<file path="src/rtl/stickit_scan.sv">
// stickit_scan
// Charlieplexed 7-segment scan driver for the StickIt! LED Digits module.
// Each digit owns one "common" line that is driven high while its slot is
// active. The remaining seven lines carry the segments and are pulled low
// for lit segments or released otherwise. The top level builds the PMOD
// tri-state pads from the S_OUT / S_OE pair.
//
// Parameters
//   NUM_DIGITS : number of active digits (1..8); always 8 lines
//   DIV_LOG2   : log2 of clock cycles per digit slot (>= 4)
//
// Ports
//   CLK      in   system clock
//   RESET    in   asynchronous active-high reset
//   VALUE    in   hex value, nibble k shown on digit k (nibble 0 = rightmost)
//   DIGIT_EN in   per-digit enable, digit k blanked when bit k = 0
//   LZ_BLANK in   leading-zero suppression enable
//   BRIGHT   in   brightness, 15 = full slot, 0 = 1/16 of the slot
//   S_OUT    out  line drive level
//   S_OE     out  line drive enable (0 = released / Z)
//   FRAME    out  one-cycle strobe following each value snapshot
module stickit_scan #(
    parameter int NUM_DIGITS = 8,
    parameter int DIV_LOG2   = 10
) (
    input  logic                    CLK,
    input  logic                    RESET,
    input  logic [4*NUM_DIGITS-1:0] VALUE,
    input  logic [NUM_DIGITS-1:0]   DIGIT_EN,
    input  logic                    LZ_BLANK,
    input  logic [3:0]              BRIGHT,
    output logic [7:0]              S_OUT,
    output logic [7:0]              S_OE,
    output logic                    FRAME
);

    localparam logic [2:0] LAST_IDX = 3'(NUM_DIGITS - 1);

    logic [DIV_LOG2-1:0]   cnt;
    logic [2:0]            idx;
    logic [4*NUM_DIGITS-1:0] sh;

    logic        cnt_max;
    logic        frame_end;
    logic [31:0] sh_pad;
    logic [7:0]  en_pad;
    logic [3:0]  digit;
    logic [7:0]  glyph;
    logic        upper_nonzero;
    logic        leading_zero;
    logic [3:0]  phase;
    logic        blank;
    logic [7:0]  common;
    logic [7:0]  low_mask;
    logic [7:0]  seg_lines;
    logic [7:0]  next_oe;
    logic [7:0]  next_out;

    assign cnt_max   = &cnt;
    assign frame_end = cnt_max && (idx == LAST_IDX);

    // Slot counter and digit index. The index only advances when the slot
    // counter wraps, and wraps itself after the last active digit.
    always_ff @(posedge CLK or posedge RESET) begin
        if (RESET) begin
            cnt <= '0;
            idx <= '0;
        end else begin
            cnt <= cnt + 1'b1;
            if (cnt_max) begin
                if (idx == LAST_IDX) begin
                    idx <= '0;
                end else begin
                    idx <= idx + 3'd1;
                end
            end
        end
    end

    // Shadow copy of VALUE, refreshed only at the frame end so a frame never
    // mixes digits from two different values.
    always_ff @(posedge CLK or posedge RESET) begin
        if (RESET) begin
            sh <= '0;
        end else if (frame_end) begin
            sh <= VALUE;
        end
    end

    // Widen the shadow and enable vectors to the full 8-digit shape so the
    // index-driven selects below stay in range for any NUM_DIGITS.
    always_comb begin
        sh_pad = '0;
        en_pad = '0;
        for (int k = 0; k < NUM_DIGITS; k++) begin
            sh_pad[4*k +: 4] = sh[4*k +: 4];
            en_pad[k]        = DIGIT_EN[k];
        end
    end

    assign digit = sh_pad[{idx, 2'b00} +: 4];

    // Hex to lit-segment mask, bit0 = a ... bit6 = g. Bit 7 stays clear so
    // the line shift below never pushes a lit segment off the top.
    always_comb begin
        glyph = 8'h00;
        case (digit)
            4'h0: glyph = 8'h3F;
            4'h1: glyph = 8'h06;
            4'h2: glyph = 8'h5B;
            4'h3: glyph = 8'h4F;
            4'h4: glyph = 8'h66;
            4'h5: glyph = 8'h6D;
            4'h6: glyph = 8'h7D;
            4'h7: glyph = 8'h07;
            4'h8: glyph = 8'h7F;
            4'h9: glyph = 8'h67;
            4'hA: glyph = 8'h77;
            4'hB: glyph = 8'h7C;
            4'hC: glyph = 8'h39;
            4'hD: glyph = 8'h5E;
            4'hE: glyph = 8'h79;
            4'hF: glyph = 8'h71;
            default: glyph = 8'h00;
        endcase
    end

    // A digit is a leading zero when it and every more significant digit
    // are zero. Digit 0 is exempt so a zero value still shows one "0".
    always_comb begin
        upper_nonzero = 1'b0;
        for (int k = 0; k < NUM_DIGITS; k++) begin
            if ((3'(k) >= idx) && (sh[4*k +: 4] != 4'h0)) begin
                upper_nonzero = 1'b1;
            end
        end
        leading_zero = LZ_BLANK && (idx != 3'd0) && !upper_nonzero;
    end

    assign phase = cnt[DIV_LOG2-1 -: 4];

    assign blank = (cnt == '0) || (phase > BRIGHT) || !en_pad[idx] || leading_zero;

    // Segments below the common line map straight across; segments at or
    // above it move up one line to step around the common.
    always_comb begin
        common    = 8'd1 << idx;
        low_mask  = common - 8'd1;
        seg_lines = (glyph & low_mask) | ((glyph & ~low_mask) << 1);
        if (blank) begin
            next_oe  = 8'h00;
            next_out = 8'h00;
        end else begin
            next_oe  = seg_lines | common;
            next_out = common;
        end
    end

    // Registered line drive and frame strobe.
    always_ff @(posedge CLK or posedge RESET) begin
        if (RESET) begin
            S_OE  <= 8'h00;
            S_OUT <= 8'h00;
            FRAME <= 1'b0;
        end else begin
            S_OE  <= next_oe;
            S_OUT <= next_out;
            FRAME <= frame_end;
        end
    end

endmodule
</file>
<file path="config.mk">
export PLATFORM = asap7
export DESIGN_NAME = stickit_scan
export DESIGN_NICKNAME = d
export VERILOG_FILES = /design/src/rtl/stickit_scan.sv
export SDC_FILE = /design/constraint.sdc
export NUM_CORES = 1
export LEC_CHECK = 0
export ABC_CLOCK_PERIOD_IN_PS = 255
export BUFFER_PORTS_ARGS = -buffer_cell BUFx2_ASAP7_75t_R
export CAP_MARGIN = 40
export CORE_ASPECT_RATIO = 0.7
export CORE_MARGIN = 3
export CORE_UTILIZATION = 52
export CORNER = BC
export CTS_CLUSTER_DIAMETER = 40
export DETAILED_ROUTE_END_ITERATION = 6
export HOLD_SLACK_MARGIN = 6.0
export PLACE_DENSITY_LB_ADDON = 0.15
export SYNTH_ARGS = -nofsm -noshare
export SYNTH_HDL_FRONTEND = slang
export SYNTH_SLANG_ARGS = --single-unit
</file>
<file path="constraint.sdc">
# times in ps, capacitances in fF
create_clock -name CLK -period 255 [get_ports CLK]
set_input_delay 38.25 -clock CLK [delete_from_list [all_inputs] [get_ports CLK]]
set_output_delay 38.25 -clock CLK [all_outputs]
set_load 2 [all_outputs]
</file>
### Yosys cells after proc, flatten, opt, wreduce, memory -nomap -nowiden

Memory sizes are Yosys's and may differ from the RTL's.
Cells that the tools add are included.

| operators by class | value |
|---|---|
| mux-type cells | 13 |
| add/sub/neg operators | 3 |
| divide/modulo/power cells | 0 |
| shift operators | 2 |
| magnitude comparators | 9 |
| reduce and logical (&&, ||, !) cells | 26 |
| bitwise operators | 5 |
| eq/ne operators | 1 |
| multiply operators | 0 |

Operators with widths:

| cell | number |
|---|---|
| $reduce_bool A4 Y1 | 8 |
| $shiftx A32 B6 Y4 | 1 |
| $mux W8 | 2 |
| $or A8 B8 Y8 | 2 |
| $add A10 B1 Y10 const B | 1 |
| $logic_and A1 B1 Y1 | 10 |
| $logic_not A10 Y1 | 1 |
| $reduce_and A10 Y1 | 1 |
| $ge A3 B3 Y1 const A | 3 |
| $mux W1 | 9 |
| $and A8 B8 Y8 | 1 |
| $shl A1 B3 Y8 const A | 1 |
| $sub A8 B1 Y8 const B | 1 |
| $and A7 B7 Y7 | 1 |
| $not A7 Y7 | 1 |
| $ge A1 B3 Y1 const A | 2 |
| $ge A2 B3 Y1 const A | 2 |
| $gt A4 B4 Y1 | 1 |
| $lt A3 B4 Y1 const B | 1 |
| $add A3 B1 Y3 const B | 1 |
| $bmux W1 S3 | 1 |
| $eq A3 B3 Y1 const B | 1 |
| $logic_or A1 B1 Y1 | 3 |
| $mux W3 | 1 |
| 2 further kinds | 3 |

| word-level totals | value |
|---|---|
| flip-flop bits (word level) | 62 |
| bits in writable memories | 0 |
| memories | 1 |
| bits in read-only memories | 112 |
| output and inout bits | 17 |
| latch bits | 0 |
| input bits | 47 |

Memory list:

| memory | words | width | rd ports | clocked after Yosys merged registers in | write ports | RTL line | RTL |
|---|---|---|---|---|---|---|---|
| (no name shown) | 16 | 7 | 1 | 0 | 0 | 107 | `case (digit)` |

### Logic depth before layout (Yosys ltp)

Gate-level depths: netlist of the first run.

| logic depth | value |
|---|---|
| word-level depth | 14 |
| depth in mapped cells | 10 |
| gate-level depth less buffers | 8 |

### Least setup slack after synthesis of the first run

No wires, ideal clock.

| path | value |
|---|---|
| kind | reg2reg |
| from | register cnt[0] |
| to | register sh[12] |
| slack | -24.7 ps |
| buffers on the path | 2 |
| stages on the path, launching flop included | 11 |
| required time | 240.4 ps |
| period minus slack after synthesis | 279.7 ps |
| arrival | 265.0 ps |
| cell sequence | DFFASRHQNx1 > OR3x1 > OR2x2 > OR3x1 > OR3x1 > OR3x2 > OR2x2 > BUFx12f > BUFx12f > NAND2x1 > OA21x2 |

| on the way | value |
|---|---|
| cells in the longest elaborated chain, start to end | 2 |

Ends and longest elaborated chain:

| what | RTL line | RTL |
|---|---|---|
| start, declared | 39 | `logic [DIV_LOG2-1:0] cnt;` |
| start signal, assigned | 69 | `cnt <= cnt + 1'b1;` |
| $reduce_and A10 Y1 | 59 | `assign cnt_max = &cnt;` |
| $logic_and A1 B1 Y1 | 60 | `assign frame_end = cnt_max && (idx == LAST_IDX);` |
| end signal, assigned | 84 | `sh <= '0;` |
| end signal, assigned | 86 | `sh <= VALUE;` |
| end, declared | 41 | `logic [4*NUM_DIGITS-1:0] sh;` |

Every way passes these cells.
A chain may end at the register's enable or synchronous reset.

### Final worst setup path of the first run

| path | value |
|---|---|
| from | register idx[1] |
| to | register S_OE[3] |

| on the way | value |
|---|---|
| cells in the longest elaborated chain, start to end | 14 |
| elaborated cells on any way between the ends | 41 |

Ends and longest elaborated chain:

| what | RTL line | RTL |
|---|---|---|
| start, declared | 40 | `logic [2:0] idx;` |
| start signal, assigned | 74 | `idx <= idx + 3'd1;` |
| parallel branches: the longest is 13 deep, another holds $mem_v2 Z16 W7 | - |  |
| $mux W8 * | 150 | `if (blank) begin` |
| named net next_oe[3] | 56 | `logic [7:0] next_oe;` |
| end signal, assigned | 166 | `S_OE <= next_oe;` |
| end, declared | 33 | `output logic [7:0] S_OE,` |

Mark *: on every way through the listed nets, which the timed path passes. The select of a mux whose other input is x is not followed.

==> results of run 1 <==
[synth_stat cells (all sizes together) (3+ instances only)]
library cell,count
AOI211,3
OA21,39
OAI21,5
OA211,5
AO21,18
AO32,4
AND4,13
DFFASRHQN,62
BUF,18
OR4,3
AND3,13
OR3,11
NAND2,39
MAJ,4
AO222,4
XOR2,6
INV,24
AND2,29
NOR2,10
OR2,7
[cells in the final DEF, fill, tap and decap left out, types with 2 or more instances in the layout]
master and instances:
BUFx8 2, NOR2x2 2, XOR2x2 6, AOI211x1 3, AND2x2 26, AO221x1 2
AO22x2 2, DFFASRHQNx1 62, INVx3 2, OR4x1 3, BUFx6f 12, BUFx4 9
BUFx3 31, BUFx12f 2, AO222x2 4, OR3x1 9, NAND2x1 39, MAJx2 4
NOR2x1 8, AND2x4 3, OR3x2 2, AND4x1 13, OA211x2 5, AO21x1 18
OAI21x1 5, AND3x1 12, AOI21x1 2, OR2x2 6, TIEHIx1 62, OA21x2 39
AO32x1 4, INVx1 22, BUFx2 98, XNOR2x2 2
[layout make-up]
| class | count | area, µm² | share of cell area |
|---|---|---|---|
| Clock inverter | 2 | 0.160 | 0.00242 |
| Tap cell | 58 | 1.69 | 0.0255 |
| Multi-Input combinational cell | 226 | 23.6 | 0.356 |
| Sequential cell | 62 | 23.5 | 0.354 |
| Inverter | 24 | 1.09 | 0.0165 |
| Tie cell | 62 | 2.71 | 0.0408 |
| Clock buffer | 14 | 1.65 | 0.0248 |
| Timing Repair Buffer | 141 | 12.0 | 0.181 |
[sequential cells by signal, summed over array words and instances (netlist names)]
register  cells
sh           32
cnt          10
S_OUT         8
S_OE          8
idx           3
FRAME         1
[cells by family after synthesis]
family | count (synthesis)
buf+inv | 42
compound gates | 86
fa+ha+maj | 4
xor+xnor | 8
flops | 62
simple gates | 128
other cells | 1
[repair_timing]
item / 4_1_cts / 5_1_grt
endpoints found under the hold margin: 32 / 0
endpoints found under the setup margin: 7 / 29
cloned: 1 / 0
resized for setup: 8 / 7
setup buffers: 4 / 2
pin swaps: 7 / 9
hold buffers: 32 / 0
[where the power goes]
| group | switching, mW | internal (mW) | leakage [nW] |
|---|---|---|---|
| Sequential | 0.000705 | 0.217 | 6.42 |
| Clock | 0.130 | 0.159 | 1.42 |
| Combinational | 0.0287 | 0.0289 | 33.3 |
| Total | 0.159 | 0.405 | 41.2 |
[final timing paths]
path,slack (ps),from,cells after the start,to
max in group asynchronous,204,RESET,3,S_OE[3]$_DFF_PP0_
setup reg to reg,-4,idx[1]$_DFFE_PP0P_,10,S_OE[3]$_DFF_PP0_
setup / recovery,-4,idx[1]$_DFFE_PP0P_,10,S_OE[3]$_DFF_PP0_
min in group CLK,16,VALUE[27],3,sh[27]$_DFFE_PP0P_
hold reg to reg,47,cnt[0]$_DFF_PP0_,1,cnt[0]$_DFF_PP0_
hold / removal,7,RESET,3,cnt[2]$_DFF_PP0_
[critical path, stage by stage (launching register included)]
cell         delay, ps
DFFASRHQNx1         51
BUFx6f              20
INVx3               11
AND3x1              24
AO222x2             22
AOI211x1            14
BUFx3               26
OR4x1               25
OA21x2              14
OR3x1               20
OA211x2             25
[layer usage]
metal  vias to the layer above  wire [µm]  part of all wire
M4                          59        139              0.12
M1                        1470          -                 -
M3                         241        505              0.44
M7                           -          0                 0
M2                        2035        411              0.36
M6                           0          0                 0
M5                           0         80             0.070
[through the flow]
| step | setup TNS (ps) | instance area, µm² |
|---|---|---|
| floorplan | -640 | 52.5 |
| global placement | 0 | 60.9 |
| detailed placement | -1.00 | 60.9 |
| CTS | -6.45 | 65.8 |
| global route | -60.1 | 66.4 |
| finish | -11.2 | 66.4 |
==> key figures, run 1 <==
Synth
  • Main combinational cell family by area after synthesis: simple AND/OR/NAND/NOR gates
  • Synthesized instance count: 331
  • Mapped Area: 49.6 µm²
  • Mean Syn Cell Area: 0.150 µm²
  • Synth area leaders: DFFASRHQNx1 47%, OA21x2 8.0%, NAND2x1 6.9%
  • Seq/Total Area, Yosys: 0.474
  • Adder-Cell Fraction of Synth Area: 0.0106
  • Async S/R FF share, synth: 1.00
  • Simple-gate share of the synthesized area: 0.234
  • Netlist cell types: 33
  • Ys Warns: 1
  • Yosys top cell area share: 0.474
  • Cell taking the most area after synthesis: DFFASRHQNx1
  • Post-synthesis xor/xnor area fraction: 0.0259
  • #FFs+latches synth: 62
  • Main synth FF type: DFFASRHQNx1
  • Post-synthesis compound-gate area fraction: 0.194

Timing
  • Clock Skew: 2.90 ps
  • Max transition margin: 0.610
  • Fin crit share: 1.01
  • # setup viols final: 6
  • WHS: 7.47 ps
  • Hold Violations, Final: 0
  • Slew Viols, Final: 0
  • Peak Freq: 3860 MHz
  • Unrepaired setup endpoints after global routing: yes
  • Final min period: 259 ps
  • Setup ws final: -3.75 ps
  • Worst Tran Pin Value: 125 ps

Pwr
  • Pwr Total: 564 µW
  • P per Cell Area: 8500 nW/µm²
  • Leakage power: 41.2 nW
  • Peak supply drop: 2550 µV

Global route
  • GR Util M3: 0.0982
  • Grt total ovfl: 0
  • Grt M4 use: 0.0296
  • Global Route Usage Sum: 0.0556
  • First-pass GRT wire length: 1780 µm
  • Largest net degree at the start of global routing: 63
  • Vias in the first global route: 3,563
  • M2 Track Usage GR: 0.119
  • Layer with the highest usage: M2

Layout
  • Final nets: 573
  • Final Instance Count excl. Fillers: 589
  • Post-layout util: 0.730
  • Ant diodes: 0
  • Area Growth Syn to Fin: 33.8%
  • Fillers: 478
  • Share of cells above drive strength 1: 0.495

Setup path
  • Worst Setup Start Kind: flop
  • CP Capture Type: flop
  • CP required: 297 ps
  • Critical path class: flop to flop
  • CP max FO: 8
  • Worst EP arrival: 300 ps

Placed design
  • Port-buffer cells: 63
  • Post-Place Worst Slack: -0.588 ps
  • RePlAce Congestion: 0.565
  • HPWL Detailed: 884 µm
  • Placed insts: 534

Clock network
  • CTS tree: built
  • Total CTS buffers: 9
  • Clock Latency Late Sink: 47 ps
  • Clk sink count: 62
  • H-tree Lvls: 3
  • Clock buffer depth: 2
  • Clock slew at reported path FFs: 15 ps
  • CTS root buf: BUFx4

Floorplan
  • IO Count: 64
  • Cell Rows: 29
  • Die Y-Extent: 14.2 µm
  • Die ar.: 251 µm²
  • Die width: 17.7 µm
  • Core Region: 90.9 µm²
  • Initial core utilization: 0.546

Routing
  • Iter 0 DRT Violations: 105
  • Vias: 3,805
  • DRT antenna net count: 0
  • Remaining DRCs: 0
  • First-pass iteration count of the detailed router: 4
  • Post-Route WL: 1140 µm
  • DR vias/cell: 6.46
  • Drt wl/cell: 1.93 µm

Flow run
  • Total of max-cap violations: 0

Run status
  • Outcome: complete, but fails checks
  • Failing checks: setup timing

Min path
  • Hold WC Path Type: primary input to async pin
Power figures use the tool's default switching activity.
==> inputs of run 2 (changes only) <==
BUFFER_PORTS_ARGS = not set   (was -buffer_cell BUFx2_ASAP7_75t_R)
CORE_UTILIZATION = 55   (was 52)
DONT_BUFFER_PORTS = 1   (was not set)
PLACE_DENSITY = 0.76   (was not set)
PLACE_DENSITY_LB_ADDON = not set   (was 0.15)
==> run 2 against run 1 <==
Compared with the run above: the flow still finishes with violations (setup timing); critical path depth stayed put; sequential share of layout area is 1.6 points higher; clock skew is 0.30 ps higher; setup slack worse by 1.4 ps; sequential power hardly changed; die area is 3.4% lower; total power is 0.82% lower; sequential cell count stayed put; cell area is 4.4% lower; register-to-register slack hardly changed; hold slack better by 2.6 ps; via count is 1.1% higher; largest cell class is now registers; largest power group unchanged.
==> key figures, run 2 (same netlist as run 1, synthesis figures left out) <==
Run status
  • Outcome: complete, but fails checks (unchanged)
  • Failing checks: setup timing (unchanged)

Routing
  • Vias: 3,845 (was 3,805)
  • DRT antenna net count: 0 (unchanged)
  • Iter 0 DRT Violations: 156 (was 105)
  • First-pass iteration count of the detailed router: 4 (unchanged)
  • Post-Route WL: 1200 µm (was 1140 µm)
  • Drt wl/cell: 2.18 µm (was 1.93 µm)
  • DR vias/cell: 6.97 (was 6.46)
  • Remaining DRCs: 0 (unchanged)

Timing
  • Hold Violations, Final: 0 (unchanged)
  • Max transition margin: 0.637 (was 0.610)
  • Final setup TNS: -16.1 ps (was -11.2 ps)
  • Clock Skew: 3.19 ps (was 2.90 ps)
  • Worst Tran Pin Value: 116 ps (was 125 ps)
  • # setup viols final: 5 (was 6)
  • Setup ws final: -5.16 ps (was -3.75 ps)
  • Fin crit share: 1.02 (was 1.01)
  • Final min period: 260 ps (was 259 ps)
  • Unrepaired setup endpoints after global routing: yes (unchanged)
  • Peak Freq: 3840 MHz (was 3860 MHz)
  • Slew Viols, Final: 0 (unchanged)

Setup path
  • CP Capture Type: flop (unchanged)
  • CP required: 296 ps (was 297 ps)
  • Worst EP arrival: 302 ps (was 300 ps)
  • CP max FO: 14 (was 8)
  • Worst Setup Start Kind: flop (unchanged)
  • Critical path class: flop to flop (unchanged)

Placed design
  • Port-buffer cells: 0 (was 63)
  • RePlAce Congestion: 0.568 (was 0.565)
  • HPWL Detailed: 875 µm (was 884 µm)
  • Post-Place Worst Slack: -1.73 ps (was -0.588 ps)

Layout
  • Most flops, register: sh (unchanged)
  • Fillers: 441 (was 478)
  • Biggest registers after layout: sh: 32 flops, cnt: 10 flops (unchanged)
  • Most frequent cells in the layout: 66 x BUFx2, 62 x DFFASRHQNx1, 62 x TIEHIx1 (was 98 x BUFx2, 62 x DFFASRHQNx1, 62 x TIEHIx1)
  • Area Growth Syn to Fin: 27.9% (was 33.8%)
  • Number of flip-flops in the largest register: 32 (unchanged)
  • Most common cell after layout, fill and taps aside: BUFx2 (unchanged)
  • Multi-input logic area: 23.4 µm² (was 23.6 µm²)
  • Ant diodes: 0 (unchanged)
  • Share of cells above drive strength 1: 0.450 (was 0.495)
  • Sequential Area: 23.5 µm² (unchanged)
  • Final nets: 540 (was 573)

Clock network
  • H-tree Lvls: 3 (unchanged)
  • Clk sink count: 62 (unchanged)
  • Total CTS buffers: 9 (unchanged)
  • Clock slew at reported path FFs: 14 ps (was 15 ps)
  • CTS tree: built (unchanged)
  • Clock Latency Late Sink: 46 ps (was 47 ps)
  • Clock buffer depth: 2 (unchanged)
  • CTS root buf: BUFx4 (unchanged)

Floorplan
  • Die ar.: 242 µm² (was 251 µm²)
  • Die width: 17.4 µm (was 17.7 µm)
  • Cell Rows: 28 (was 29)
  • Core Region: 85.3 µm² (was 90.9 µm²)
  • Die Y-Extent: 13.9 µm (was 14.2 µm)
  • Initial core utilization: 0.582 (was 0.546)
  • IO Count: 64 (unchanged)

Pwr
  • Sw Share: 0.269 (was 0.282)
  • Clock power share: 0.518 (was 0.512)
  • Share of total power in combinational logic: 0.093 (was 0.102)
  • Peak supply drop: 5820 µV (was 2550 µV)
  • Int Pwr: 409 µW (was 405 µW)
  • Seq pwr share: 0.389 (was 0.386)
  • P per Cell Area: 8820 nW/µm² (was 8500 nW/µm²)
  • NetSw: 151 µW (was 159 µW)
  • Leakage power: 38.6 nW (was 41.2 nW)

Global route
  • Global Route Usage Sum: 0.0604 (was 0.0556)
  • Grt total ovfl: 0 (unchanged)
  • Vias in the first global route: 3,614 (was 3,563)
  • Largest net degree at the start of global routing: 33 (was 63)
  • First-pass GRT wire length: 1890 µm (was 1780 µm)

Min path
  • Hold WC Path Type: primary input to async pin (unchanged)

Flow run
  • Total of max-cap violations: 0 (unchanged)
run 2: cell types whose count changed in the layout (fill, tap and decap cells not counted), sizes merged:
cell | before | now
INV | 26 | 24
BUF | 155 | 122
run 2: worst max-delay path: stages, from the launching register on:
cell and delay [ps]:
DFFASRHQNx1 51, BUFx6f 23, AND2x4 15, AO21x1 15, AO222x2 31, AOI211x1 20
BUFx6f 22, AND2x4 16, OA21x2 16, AOI221x1 13, OA221x2 30
run 2: repair_timing:
item,in CTS,in global routing
resized for setup,2,2
setup buffers,4,2
hold buffers,65,0
hold endpoints to repair,52,0
pin swaps,1,1
cloned,1,0
endpoints found under the setup margin,7,27
run 2: per-layer routing:
layer / vias up / part of all wire / GRT usage / routed length, µm
M1: 1402 / - / - / -
M2: 2086 / 0.32 / 0.127 / 389
M3: 295 / 0.45 / 0.106 / 542
M4: 60 / 0.16 / 0.0346 / 195
M5: 2 / 0.061 / 0.0306 / 73
M6: 0 / 0 / 0 / 0
M7: - / 0 / 0 / 0
run 2: cell type report:
type	count	share of cell area
clock buffers	14	0.0276
inverters	24	0.0170
multi-input cells	226	0.368
flip-flops and latches	62	0.370
well taps	56	0.0257
tie cells	62	0.0427
repair buffers	108	0.149
run 2: worst paths after layout:
path / start / to / slack [ps] / cells past startpoint
min: RESET / cnt[3]$_DFF_PP0_ / 10 / 2
min in group CLK: VALUE[17] / sh[17]$_DFFE_PP0P_ / 17 / 3
max reg2reg: idx[1]$_DFFE_PP0P_ / S_OE[1]$_DFF_PP0_ / -5 / 10
max in group asynchronous: RESET / sh[1]$_DFFE_PP0P_ / 179 / 3
max: idx[1]$_DFFE_PP0P_ / S_OE[1]$_DFF_PP0_ / -5 / 10
min reg2reg: cnt[0]$_DFF_PP0_ / cnt[0]$_DFF_PP0_ / 47 / 1
run 2: power by group through the flow:
| stage | logic (mW) | registers (mW) | clock network (mW) |
|---|---|---|---|
| after global routing | 0.0553 | 0.218 | 0.303 |
| after global placement | 0.0267 | 0.224 | 0 |
| final | 0.0520 | 0.218 | 0.290 |
| after CTS | 0.0513 | 0.218 | 0.291 |
| after detailed placement | 0.0291 | 0.223 | 0 |
| after floorplan | 0.0239 | 0.224 | 0 |
run 2: stage by stage:
step / hold slack [ps] / cell area, µm² / utilization / total power, mW / instances
2_1_floorplan: 42.3 / 52.5 / - / 0.248 / 392
3_3_place_gp: 43.3 / 55.8 / 0.654 / 0.250 / 465
3_5_place_dp: 43.4 / 56.1 / 0.658 / 0.253 / 466
4_1_cts: 13.3 / 63.2 / 0.741 / 0.560 / 550
5_1_grt: 11.7 / 63.5 / 0.744 / 0.576 / 552
6_report: 10.0 / 63.5 / 0.744 / 0.560 / 552
==> inputs of run 3 (changes only) <==
--- a/config.mk
+++ b/config.mk
@@ -11,3 +11,3 @@
 export CORE_MARGIN = 3
-export CORE_UTILIZATION = 55
+export CORE_UTILIZATION = 25
 export CORNER = BC
@@ -17,3 +17,3 @@
 export HOLD_SLACK_MARGIN = 6.0
-export PLACE_DENSITY = 0.76
+export PLACE_DENSITY = 0.53
 export SYNTH_ARGS = -nofsm -noshare
==> constraint.sdc (replaced) <==
# times in ps, capacitances in fF
create_clock -name CLK -period 255 [get_ports CLK]
set_input_delay 51 -clock CLK [delete_from_list [all_inputs] [get_ports CLK]]
set_output_delay 51 -clock CLK [all_outputs]
set_load 2 [all_outputs]
==> run 3 against run 2 <==
Compared with the run above: the run still ends with setup timing unresolved; combinational power decreased by 23%; register-to-register slack better by 2 ps; count of clock-buffer cells in the layout unchanged; non-clock buffer count is 30 lower; clock power increased by 3%; maximum frequency grew 0.70%; largest cell class unchanged.
==> key figures, run 3 (same netlist as run 1, synthesis figures left out) <==
Run status
  • Outcome: complete, but fails checks (unchanged)
  • Failing checks: setup timing (unchanged)

Pwr
  • Sw Share: 0.284 (was 0.269)
  • Share of total power in combinational logic: 0.072 (was 0.093)
  • P per Cell Area: 8970 nW/µm² (was 8820 nW/µm²)
  • Leakage power: 37.8 nW (was 38.6 nW)
  • NetSw: 158 µW (was 151 µW)
  • Clock power share: 0.538 (was 0.518)
  • Int Pwr: 399 µW (was 409 µW)
  • Seq pwr share: 0.390 (was 0.389)
  • Peak supply drop: 2510 µV (was 5820 µV)
  • Pwr Total: 558 µW (was 560 µW)

Layout
  • Biggest registers after layout: sh: 32 flops, cnt: 10 flops (unchanged)
  • Ant diodes: 0 (unchanged)
  • Most frequent cells in the layout: 62 x DFFASRHQNx1, 62 x TIEHIx1, 39 x NAND2x1, 39 x OA21x2, 35 x BUFx3 (was 66 x BUFx2, 62 x DFFASRHQNx1, 62 x TIEHIx1)
  • Area Growth Syn to Fin: 25.4% (was 27.9%)
  • Final instance area: 62.2 µm² (was 63.5 µm²)
  • Most flops, register: sh (unchanged)
  • Final Instance Count excl. Fillers: 552 (unchanged)
  • Final nets: 510 (was 540)
  • Number of flip-flops in the largest register: 32 (unchanged)
  • Post-layout util: 0.327 (was 0.744)
  • Share of cells above drive strength 1: 0.419 (was 0.450)

Routing
  • DR vias/cell: 6.53 (was 6.97)
  • Remaining DRCs: 0 (unchanged)
  • Iter 0 DRT Violations: 174 (was 156)
  • Drt wl/cell: 2.32 µm (was 2.18 µm)
  • Post-Route WL: 1280 µm (was 1200 µm)
  • Vias: 3,605 (was 3,845)
  • DRT antenna net count: 0 (unchanged)
  • First-pass iteration count of the detailed router: 4 (unchanged)

Setup path
  • CP required: 297 ps (was 296 ps)
  • Critical Path Source: idx[1]$_DFFE_PP0P_ (unchanged)
  • Reg-to-reg slack, setup: -3 ps (was -5 ps)
  • Worst Setup Start Kind: flop (unchanged)
  • Critical path class: flop to flop (unchanged)
  • R2r startpoint: idx[1]$_DFFE_PP0P_ (unchanged)
  • CP Capture Type: flop (unchanged)
  • CP max FO: 12 (was 14)
  • FF-to-FF End: S_OE[1]$_DFF_PP0_ (unchanged)
  • Worst EP arrival: 300 ps (was 302 ps)
  • Worst setup endpoint: S_OE[1]$_DFF_PP0_ (unchanged)
  • R2R cell count: 10 (unchanged)

Floorplan
  • Initial core utilization: 0.261 (was 0.582)
  • Die ar.: 406 µm² (was 242 µm²)
  • Die Y-Extent: 17.8 µm (was 13.9 µm)
  • IO Count: 64 (unchanged)
  • Die width: 22.8 µm (was 17.4 µm)
  • Cell Rows: 42 (was 28)
  • Core Region: 190 µm² (was 85.3 µm²)

Clock network
  • CTS root buf: BUFx4 (unchanged)
  • Clock buffer depth: 2 (unchanged)
  • Clk sink count: 62 (unchanged)
  • CTS tree: built (unchanged)
  • Clock slew at reported path FFs: 16 ps (was 14 ps)
  • Total CTS buffers: 9 (unchanged)
  • Clock Latency Late Sink: 46 ps (about the same)
  • H-tree Lvls: 3 (unchanged)

Global route
  • Grt total ovfl: 0 (unchanged)
  • Vias in the first global route: 3,396 (was 3,614)
  • Largest net degree at the start of global routing: 36 (was 33)
  • Global Route Usage Sum: 0.0380 (was 0.0604)
  • First-pass GRT wire length: 1940 µm (was 1890 µm)

Timing
  • Slew Viols, Final: 0 (unchanged)
  • # setup viols final: 4 (was 5)
  • Final min period: 258 ps (was 260 ps)
  • Unrepaired setup endpoints after global routing: yes (unchanged)
  • Clock Skew: 3.05 ps (was 3.19 ps)
  • Fin crit share: 1.01 (was 1.02)
  • Setup ws final: -3.35 ps (was -5.16 ps)
  • Worst Tran Pin Value: 129 ps (was 116 ps)
  • Hold Violations, Final: 0 (unchanged)
  • Max transition margin: 0.597 (was 0.637)
  • Peak Freq: 3870 MHz (was 3840 MHz)

Placed design
  • Placed insts: 496 (was 466)
  • Post-Place Worst Slack: 0.0612 ps (was -1.73 ps)
  • HPWL Detailed: 1020 µm (was 875 µm)
  • RePlAce Congestion: 0.562 (was 0.568)
  • Post-DP Area: 56.8 µm² (was 56.1 µm²)
  • Port-buffer cells: 0 (unchanged)

Flow run
  • Total of max-cap violations: 0 (unchanged)

Min path
  • Hold WC Path Type: primary input to async pin (unchanged)
[run 3: cell count changes in the layout (fill, tap and decap cells not counted), sizes merged]
cell / change
INV: +2
BUF: -30
[run 3: stage by stage]
stage	hold WS, ps	TNS, ps
detailed placement	46.5	0
finish	16.1	-7.35
global route	14.7	-52.0
global placement	47.1	0
floorplan	42.3	-640
CTS	16.1	-4.76
[run 3: final cells by class]
class | count | area (µm²)
clock buffer | 14 | 1.71
clock inverter | 2 | 0.146
fill | 925 | 128
inverter | 24 | 1.08
multi-input combinational | 226 | 23.4
sequential | 62 | 23.5
tap | 84 | 2.45
tie | 62 | 2.71
timing repair buffer | 78 | 7.23
[run 3: how the worst min path moves through the flow]
stage                     startpoint                 end  slack [ps]  cells after the start
floorplan           cnt[0]$_DFF_PP0_    cnt[0]$_DFF_PP0_          42                      0
global placement    cnt[0]$_DFF_PP0_    cnt[0]$_DFF_PP0_          47                      1
detailed placement  cnt[0]$_DFF_PP0_    cnt[0]$_DFF_PP0_          46                      1
CTS                        VALUE[16]  sh[16]$_DFFE_PP0P_          16                      2
global route               VALUE[27]  sh[27]$_DFFE_PP0P_          15                      2
finish                         RESET    cnt[3]$_DFF_PP0_          16                      1
[run 3: routing by layer]
layer,vias up,global-route usage,routed length (µm)
M2,2025,0.0924,572
M3,183,0.0565,491
M1,1344,-,-
M7,-,0,0
M6,0,0,0
M4,53,0.0228,138
M5,0,0.0173,80
[run 3: repair_timing]
item,CTS,global route
setup buffers,1,5
hold endpoints to repair,32,0
pin swaps,1,3
resized for setup,0,11
gates cloned,0,2
endpoints found under the setup margin,4,41
hold buffers,32,0
[run 3: power groups by stage]
stage               logic (mW)  registers, mW  clock network, mW
floorplan               0.0239          0.224                  0
detailed placement      0.0286          0.224                  0
global placement        0.0283          0.223                  0
global route            0.0439          0.217              0.318
CTS                     0.0408          0.218              0.306
finish                  0.0402          0.218              0.300
[run 3: worst max-delay path, cell delays in order (launching register included)]
cell and delay, ps:
DFFASRHQNx1 55, BUFx3 22, AND2x4 13, AO21x1 15, AO222x2 31, AOI211x1 20
BUFx6f 22, AND2x4 16, OA21x2 15, AOI221x1 13, OA221x2 30
